`src/rtl/bin_seq_source_pkg.sv`:
```
// Shared types and helpers for the binary sequence source: state encoding,
// default width and the count-step / terminal-value functions.
package bin_seq_source_pkg;

  localparam int DEFAULT_WIDTH = 4;
  localparam int MAX_WIDTH     = 32;

  typedef logic [MAX_WIDTH-1:0] val_t;

  typedef enum logic [1:0] {
    ST_IDLE = 2'd0,
    ST_RUN  = 2'd1,
    ST_DONE = 2'd2
  } state_e;

  function automatic val_t width_mask(input int width);
    return {MAX_WIDTH{1'b1}} >> (MAX_WIDTH - width);
  endfunction

  // One count step in the chosen direction, wrapping modulo 2^width.
  function automatic val_t next_val(input val_t val, input logic dir,
                                    input int width = DEFAULT_WIDTH);
    val_t w_raw;
    w_raw = dir ? (val - val_t'(1)) : (val + val_t'(1));
    return w_raw & width_mask(width);
  endfunction

  function automatic logic is_terminal(input val_t val, input logic dir,
                                       input int width = DEFAULT_WIDTH);
    return dir ? ((val & width_mask(width)) == '0)
               : ((val & width_mask(width)) == width_mask(width));
  endfunction

endpackage

```
`src/rtl/bin_seq_source.sv`:
```
// Registered up/down binary sequence source with valid/ready handshake,
// wrap or one-shot mode and a terminal-count pulse for sequence framing.
module bin_seq_source
  import bin_seq_source_pkg::*;
#(
  parameter int WIDTH = DEFAULT_WIDTH
) (
  input  logic             clk,
  input  logic             rst_n,
  input  logic             start,
  input  logic             stop,
  input  logic             dir,
  input  logic             oneshot,
  input  logic             load,
  input  logic [WIDTH-1:0] load_val,
  output logic [WIDTH-1:0] BIN,
  output logic             valid,
  input  logic             ready,
  output logic             tc,
  output logic             busy
);

  state_e           r_state;
  state_e           w_state_next;
  logic [WIDTH-1:0] r_bin;
  logic [WIDTH-1:0] w_bin_next;
  logic [WIDTH-1:0] w_bin_step;
  logic             r_tc;
  logic             w_tc_next;
  logic             w_xfer;
  logic             w_term;

  assign w_xfer     = (r_state == ST_RUN) && ready;
  assign w_term     = is_terminal(val_t'(r_bin), dir, WIDTH);
  assign w_bin_step = WIDTH'(next_val(val_t'(r_bin), dir, WIDTH));

  always_ff @(posedge clk or negedge rst_n) begin
    if (!rst_n) begin
      r_state <= ST_IDLE;
      r_bin   <= '0;
      r_tc    <= 1'b0;
    end else begin
      r_state <= w_state_next;
      r_bin   <= w_bin_next;
      r_tc    <= w_tc_next;
    end
  end

  always_comb begin
    w_state_next = r_state;
    w_bin_next   = r_bin;
    w_tc_next    = 1'b0;
    unique case (r_state)
      ST_IDLE: begin
        // A simultaneous start is dropped so the freshly loaded value is never raced.
        if (load) begin
          w_bin_next = load_val;
        end else if (start) begin
          w_state_next = ST_RUN;
        end
      end
      ST_RUN: begin
        if (w_xfer) begin
          if (w_term) begin
            w_tc_next = 1'b1;
            if (oneshot) begin
              w_state_next = ST_DONE;
            end else begin
              w_bin_next = w_bin_step;
            end
          end else begin
            w_bin_next = w_bin_step;
          end
        end
        // Abort overrides DONE, but the transfer of this cycle still completes.
        if (stop) begin
          w_state_next = ST_IDLE;
        end
      end
      ST_DONE: begin
        if (load) begin
          w_bin_next   = load_val;
          w_state_next = ST_IDLE;
        end else if (stop) begin
          w_state_next = ST_IDLE;
        end
      end
      default: begin
        w_state_next = ST_IDLE;
      end
    endcase
  end

  always_comb begin
    BIN   = r_bin;
    tc    = r_tc;
    valid = (r_state == ST_RUN);
    busy  = (r_state == ST_RUN);
  end

endmodule
```
`config.mk`:
```
export PLATFORM = ihp-sg13g2
export DESIGN_NAME = bin_seq_source
export DESIGN_NICKNAME = d
export VERILOG_FILES = /design/src/rtl/bin_seq_source_pkg.sv /design/src/rtl/bin_seq_source.sv
export SDC_FILE = /design/constraint.sdc
export NUM_CORES = 1
export LEC_CHECK = 0
export ABC_AREA = 0
export BUFFER_PORTS_ARGS = -buffer_cell sg13g2_buf_2
export CAP_MARGIN = 20
export CORE_AREA = 35 35 98 101
export DETAILED_ROUTE_END_ITERATION = 12
export DIE_AREA = 0 0 133 136
export PLACE_DENSITY = 0.4
export SYNTH_ARGS = -nofsm -noshare
export SYNTH_HDL_FRONTEND = slang
export SYNTH_SLANG_ARGS = --single-unit
```
`constraint.sdc`:
```
create_clock -name clk -period 2.6 [get_ports clk]
set_clock_uncertainty 0.2 [all_clocks]
set_input_delay 0.13 -clock clk [delete_from_list [all_inputs] [get_ports clk]]
set_output_delay 0.13 -clock clk [all_outputs]
set_load 0.05 [all_outputs]
```
* Yosys cells after proc, flatten, opt, wreduce, memory -nomap -nowiden
Index checks and enable logic that the tools add are counted.
Operators by class: $add $sub $neg 2, equality and inequality tests 12, muxes and demuxes 19, reductions and logical operators 7
Operators with widths (count):
- 32-bit logical NOT | 1
- 4-bit two-way mux | 5
- 2-bit two-way mux | 8
- 3-bit != test, second input constant | 3
- 4-bit case mux with 2 select lines | 1
- 3-bit by 2-bit != test with 1-bit output, second input constant | 2
- 2-bit case mux with 3 select lines | 1
- 6-bit AND reduction | 1
- 4-bit by 1-bit adder with 4-bit output, second input constant | 1
- 4-bit == test, second input constant | 1
- 1-bit two-way mux | 4
- 2-bit by 1-bit != test with 1-bit output, second input constant | 2
- 2-bit != test, second input constant | 2
- 4-bit AND reduction | 1
- 4-bit by 1-bit subtractor with 4-bit output, second input constant | 1
- 2-bit by 1-bit == test with 1-bit output, second input constant | 1
- 2-bit == test, second input constant | 1
- 2-bit logical NOT | 1
- 2-bit nonzero test | 1
- 2-bit OR reduction | 1
- 1-bit logical AND | 1
Storage, ports and cells: register bits after elaboration 7, input port bits 12, logic and storage cells 43

* Longest topological paths before layout
Gate-level depths: netlist (run 1).
word-level depth 6, gate-level depth with buffers 6

* Worst setup path after synthesis (run 1)
OpenSTA, ideal clock, no wires.
path type register to register, start point reg r_bin[0], in the netlist BIN[0], end point reg r_bin[3], in the netlist BIN[3], setup time 117 ps, data arrival time 928 ps, setup slack 1355 ps, cell stages (with the launch flop) 7, period minus slack after synthesis 1245 ps, path through dfrbpq_1 -> nor2b_2 -> nand4_1 -> and3_1 -> buf_4 -> a21oi_2 -> a21o_1
Between the ends: word-level cells in the longest chain between the ends 6, elaborated cells between the ends (all ways) 12
RTL lines:
- start: declaration | line bin_seq_source.sv:25 | logic [WIDTH-1:0] r_bin;
- start signal: assignment | line bin_seq_source.sv:44 | r_bin <= w_bin_next;
- 4-bit by 1-bit adder with 4-bit output / 4-bit by 1-bit subtractor with 4-bit output (equally long branches) | line bin_seq_source_pkg.sv:24 | w_raw = dir ? (val - val_t'(1)) : (val + val_t'(1));
- 4-bit two-way mux | line bin_seq_source_pkg.sv:24
- 4-bit two-way mux | line bin_seq_source.sv:66 | if (oneshot) begin
- 4-bit two-way mux | line bin_seq_source.sv:64 | if (w_term) begin
- 4-bit two-way mux | line bin_seq_source.sv:63 | if (w_xfer) begin
- 4-bit case mux with 2 select lines | line bin_seq_source.sv:53 | unique case (r_state)
Parallel ways exist; a longest one is shown, timed or not. The select of a mux whose other input is x is not followed. A chain may end at the register's enable or synchronous reset.

* Worst setup path after layout (run 1)
start point reg r_bin[2], in the netlist BIN[2], end point reg r_state[1]
Between the ends: word-level cells in the longest chain between the ends 4, elaborated cells between the ends (all ways) 5
RTL lines:
- 32-bit logical NOT / 4-bit == test (equally long branches) | line bin_seq_source_pkg.sv:30, bin_seq_source_pkg.sv:31
- 1-bit two-way mux (*) | line bin_seq_source_pkg.sv:30 | return dir ? ((val & width_mask(width)) == '0)
- 3-bit by 2-bit != test with 1-bit output (no source line) (*)
- 6-bit AND reduction (no source line) (*)
- end signal: assignment | line bin_seq_source.sv:43 | r_state <= w_state_next;
- end: declaration | line bin_seq_source.sv:23 | state_e r_state;
Every way passes the cells marked *; elsewhere a longest branch is shown, timed or not.

==> metrics.cfg, run 1 <==
[run_status]
status=completed

[timing]
finalSetupViolCount=0
drv_fanout=0
worst_pin_slew_ns=0.1637
tns_ns=0
worst_slack_ns=1.195
max_freq_ghz=0.7115
slew_violations=0
rsz0062_at_grt=no
period_needed_ns=1.405
relSlewSlack_pct=93.47
min_period_over_period_pct=54.05
hold_viol=0

[cells_and_area]
diodes=0
final_common_cell=buf_2
area_growth_pct=30.86
drive_above_1_share_pct=27.66
final_cell_mix=buf_2, inv_1, dfrbpq_1, a21oi_1, o21ai_1
nets=107

[placement]
place_ws_ns=1.318
place_hpwl_um=2005
port-buffer-count=18
place.gp.congestion=0.4967

[setup_path]
reg2regPathDepth=6
cp-end-kind=register
startpoint_type=register
path_class=register to register
cpMaxStageDelayCell=dlygate4sd3_1
crit_chain=nor2_1, nand3_1, nand2_1, nand2b_1, a21oi_1, dlygate4sd3_1
cp_num_cells=6
crit_arrival_ns=1.25
worst-path-max-fanout=6
worst_path_dominant_cell_family=simple AND/OR/NAND/NOR gates
cp.required_ns=2.44
max_stage_delay_ns=0.37
path_buf_inv=1

[synth]
ys_top_cells_by_area=dfrbpq_1, a21oi_1, o21ai_1, nand3_1, inv_1
synth_cell_types=24
synth_seq_cells=7
seq_area_frac_synth_pct=37.88
synthesis.nets=79
syn_inst=67
netlist.area_leader.share_pct=37.88
yosysTopAreaCell=dfrbpq_1
syn_area_um2=905.4
ys.flop_type=dfrbpq_1
avgSynthCellArea_um2=13.51
synth.yosys.warnings=1

[grt]
grt-ovfl-total=0
grt_pass1_wl_um=3614
antenna_found_initial=0
grt_start_max_net_pins=8
track_usage_pct=1.887
grt_pass1_vias=581

[detailed_routing]
drt_pass1_iterations=4
routed_wirelength_um=2413
ant_nets=0
vias_per_cell=5.660
drt_iter0_drc=14
drt_drc_violations_left=0
num_vias=532
post_drt_wl_per_cell_um=25.67

[die]
start_util_pct=23.81
core_um2=3803
nWellTaps=0
die_y_um=136
rows=16
dieWidth_um=133
die-area_um2=18090
ioPinCount=19

[clock_network]
cts_root_buffer=buf_2
numCtsBuffers=3
cts_buffer_depth=2
clock_sinks=7
clock_latency_ns=0.16
cts_tree=done
cts_setup_buffers=0
cts_max_level=1
clkTransAtPathRegs_ns=0.05

[power_and_ir_drop]
p_leak_nw=166.7
power_density_nw_per_um2=389.9
vdd_drop_max_mv=1.876

[flow_run]
maxCapViolCount=0

[min_path]
hold_path_class=input pin to register
min_path_cells=3

synth_stat cells, types with 2 or more instances:
| master | instances |
|---|---|
| a21oi_1 | 7 |
| dfrbpq_1 | 7 |
| inv_1 | 7 |
| o21ai_1 | 7 |
| nand3_1 | 5 |
| and2_1 | 4 |
| nand2b_1 | 4 |
| a22oi_1 | 3 |
| nand2_1 | 3 |
| nand4_1 | 3 |
| a21o_1 | 2 |
| nor2_1 | 2 |
| nor2b_2 | 2 |
through the flow:
stage,utilization (%),std cells,hold slack [ns],power [mW],cell area (µm²)
after floorplan,-,67,-0.01728,0.3534,905.4
after global placement,27.72,84,0.05189,0.4144,1054
after detailed placement,27.72,84,0.05281,0.4106,1054
after CTS,31.15,94,0.01145,0.4678,1185
after global routing,31.15,94,0.01095,0.4906,1185
final,31.15,94,0.01171,0.4620,1185
area by class of cell:
class | instances | area [µm²]
inverter | 8 | 45.36
multi-input combinational | 50 | 495.3
sequential | 7 | 342.9
clock buffer | 3 | 27.22
fill | 274 | 2618
clock inverter | 1 | 5.443
timing repair buffer | 25 | 268.5
layer usage:
layer,vias to the layer above,wire length (µm),global-route usage (%)
Metal2,236,1242,4.285
Metal5,-,0,0
Metal1,294,-,-
Metal3,2,1166,3.361
Metal4,0,4,0
timing repair:
action / in CTS / in global routing
endpoints found under the setup margin: 0 / 0
hold endpoints to repair: 4 / 0
gates resized for setup: 0 / 0
hold buffers: 6 / 0
logic make-up after synthesis:
logic type             synth area share (%)
buffers and inverters                 7.416
AOI/OAI and AO/OA                     23.64
and+or+nand+nor                       31.07
DFF                                   37.88
worst min-delay path, cell delays in order:
cell	delay, ns
buf_2	0.06
a21oi_1	0.07
a221oi_1	0.07
state kept, by name, summed over array words and instances (netlist names):
name and count:
tc 1, r_state 2, BIN 4
path summary, 6_finish.rpt:
| kind | startpoint | endpoint | slack (ns) |
|---|---|---|---|
| hold / removal | load_val[2] | BIN[2]$_DFFE_PN0P_ | 0.01 |
| setup / recovery | BIN[2]$_DFFE_PN0P_ | r_state[1]$_DFFE_PN0P_ | 1.19 |
| hold reg to reg | BIN[0]$_DFFE_PN0P_ | BIN[0]$_DFFE_PN0P_ | 0.15 |
| setup reg to reg | BIN[2]$_DFFE_PN0P_ | r_state[1]$_DFFE_PN0P_ | 1.19 |
| max in group asynchronous | rst_n | BIN[1]$_DFFE_PN0P_ | 2.15 |
| min in group asynchronous | rst_n | BIN[3]$_DFFE_PN0P_ | 0.03 |
power by group:
group | switching, mW | internal (mW) | total, mW
registers | 0.0241 | 0.187 | 0.211
clock network | 0.0279 | 0.0240 | 0.0520
logic | 0.129 | 0.0704 | 0.199
total | 0.181 | 0.281 | 0.462
Note: power is estimated with default switching activity, not from simulation.
==> run 2, diff against run 1 <==
--- a/config.mk
+++ b/config.mk
@@ -5,13 +5,13 @@
 export SDC_FILE = /design/constraint.sdc
 export NUM_CORES = 1
 export LEC_CHECK = 0
-export ABC_AREA = 0
+export ABC_AREA = 1
 export BUFFER_PORTS_ARGS = -buffer_cell sg13g2_buf_2
 export CAP_MARGIN = 20
 export CORE_AREA = 35 35 98 101
 export DETAILED_ROUTE_END_ITERATION = 12
 export DIE_AREA = 0 0 133 136
-export PLACE_DENSITY = 0.4
+export PLACE_DENSITY = 0.41
 export SYNTH_ARGS = -nofsm -noshare
 export SYNTH_HDL_FRONTEND = slang
 export SYNTH_SLANG_ARGS = --single-unit
==> constraint.sdc (replaced) <==
create_clock -name clk -period 1.37 [get_ports clk]
set_clock_uncertainty 0.2 [all_clocks]
set_input_delay 0.0685 -clock clk [delete_from_list [all_inputs] [get_ports clk]]
set_output_delay 0.0685 -clock clk [all_outputs]
set_load 0.05 [all_outputs]
==> run 2 against run 1 <==
Critical path depth up 2. Clock power increased by 76%. Maximum frequency rose by 18%. Sequential share of layout area shrank 1.9 points. Power increased by 140%. Combinational power rose to 2.9 times the previous value. Design area rose by 7.5%. Largest cell class unchanged.
==> metrics.cfg, run 2 <==
[power_and_ir_drop]
p_leak_nw=161.4
vdd_drop_max_mv=7.014
power_mw=1.123
power_density_nw_per_um2=881.7

[timing]
min_period_over_period_pct=86.96
tns_ns=0
hold_viol=0
drv_fanout=0
rsz0062_at_grt=no
worst_pin_slew_ns=0.1607
hold_slack_ns=0.004786
relSlewSlack_pct=93.59
finalSetupViolCount=0
period_needed_ns=1.191
worst_slack_ns=0.1787
slew_violations=0
max_freq_ghz=0.8394

[placement]
place.gp.congestion=0.4705
place_ws_ns=0.1470
port-buffer-count=18
place_hpwl_um=2045

[grt]
grt_pass1_vias=577
grt_start_max_net_pins=8
grt-ovfl-total=0
grt_pass1_wl_um=3700
antenna_found_initial=0
track_usage_pct=1.898

[detailed_routing]
post_drt_wl_per_cell_um=22.17
routed_wirelength_um=2417
ant_nets=0
drt_iter0_drc=29
metal4_length_um=0
num_vias=538
vias_per_cell=4.936
drt_pass1_iterations=3
drt_drc_violations_left=0
route.metal3.wl_um=1028
wl_metal2_um=1388

[clock_network]
cts_tree=done
clkTransAtPathRegs_ns=0.05
numCtsBuffers=3
cts_root_buffer=buf_2
cts_max_level=1
cts_buffer_depth=2
clock_sinks=7
clock_latency_ns=0.15

[synth]
avgSynthCellArea_um2=11.91
synth_cell_types=15
ys.flop_type=dfrbpq_1
syn_area_um2=929.0
syn_inst=78
post-synth-top-count-cell=nand2_1
seq_area_frac_synth_pct=36.91
synth_commonest_cells=nand2_1, nand3_1, inv_1
synth_seq_cells=7
ys_top_cells_by_area=dfrbpq_1, nand2_1, nand3_1, o21ai_1, inv_1
synthesis.nets=90
yosysTopAreaCell=dfrbpq_1
synth.yosys.warnings=1
netlist.area_leader.share_pct=36.91

[setup_path]
cpMaxStageDelayCell=dfrbpq_1
startpoint_type=register
crit_arrival_ns=1.03
crit_top_cell=nand2_2
cp-end-kind=register
path_class=register to register
crit_chain=inv_1, nor2_2, inv_2, nor2b_2, nand2_2, nand2_2, nand2_1, nand2_2
worst-path-max-fanout=7
path_buf_inv=2
max_stage_delay_ns=0.19
worst_path_dominant_cell_family=simple AND/OR/NAND/NOR gates
cp.required_ns=1.21

[die]
dieWidth_um=133
ioPinCount=19
die-area_um2=18090
die_y_um=136
rows=16
start_util_pct=24.43
core_um2=3803
nWellTaps=0

[run_status]
status=completed

[min_path]
hold_path_class=input pin to register

[cells_and_area]
drive_above_1_share_pct=28.44
nets=122
area_growth_pct=37.11
final_cell_mix=nand2_1, buf_2, inv_1, nand3_1, dlygate4sd3_1
diodes=0
largest_reg_flops=4

[flow_run]
maxCapViolCount=0

run 2: cell types whose count changed after synthesis, sizes merged, moves of 5 or more:
cell,before,now
a21oi,8,2
nand2,3,26
nand2b,5,0
nand3,5,11
nor2,2,7
run 2: final cells by class:
class / instances / area (µm²)
fill: 277 / 2529
multi-input combinational: 59 / 517.1
sequential: 7 / 344.7
timing repair buffer: 28 / 317.5
inverter: 11 / 61.69
clock buffer: 3 / 27.22
clock inverter: 1 / 5.443
run 2: repair_timing:
| item | in CTS | in global routing |
|---|---|---|
| hold buffers | 9 | 0 |
| gates resized for setup | 0 | 1 |
| setup buffers | 0 | 1 |
| setup endpoints to repair | 0 | 3 |
| endpoints found under the hold margin | 14 | 0 |
run 2: final timing paths:
path / end / startpoint / cells after the start / slack, ns
worst max-delay path: BIN[3]$_DFFE_PN0P_ / r_state[0]$_DFFE_PN0P_ / 8 / 0.18
worst min-delay path: r_state[0]$_DFFE_PN0P_ / start / 5 / 0.005
worst max register to register: BIN[3]$_DFFE_PN0P_ / r_state[0]$_DFFE_PN0P_ / 8 / 0.18
worst min register to register: BIN[2]$_DFFE_PN0P_ / BIN[2]$_DFFE_PN0P_ / 2 / 0.14
max in group asynchronous: r_state[0]$_DFFE_PN0P_ / rst_n / 2 / 0.62
min in group asynchronous: BIN[0]$_DFFE_PN0P_ / rst_n / 2 / 0.33
run 2: logic make-up after synthesis:
logic type	share of synthesized area, %
AND/OR/NAND/NOR	44.34
XOR/XNOR	1.563
flip-flops	36.91
buffers and inverters	7.422
AO/OA/AOI/OAI	9.766
run 2: worst min-delay path, stage by stage:
cell	delay, ns
buf_2	0.06
inv_1	0.03
o21ai_1	0.05
o21ai_1	0.06
o21ai_1	0.05
run 2: where the power goes:
group          internal, mW  total, mW  switching, mW
clock                0.0454     0.0913         0.0458
combinational         0.194      0.585          0.391
sequential            0.387      0.447         0.0595
total                 0.626       1.12          0.496
run 2: through the flow:
step                      util (%)  area (µm²)  cells
after detailed placement     28.53        1085     95
after global placement       28.53        1085     95
final                        33.49        1274    109
after floorplan                  -       929.0     78
after CTS                    33.25        1265    108
after global routing         33.49        1274    109
run 2: metal layers:
layer,vias up,part of all wire [%],global-route usage [%]
Metal5,-,0,0
Metal4,0,0,0
Metal1,313,-,-
Metal3,0,43,2.990
Metal2,225,57,4.817
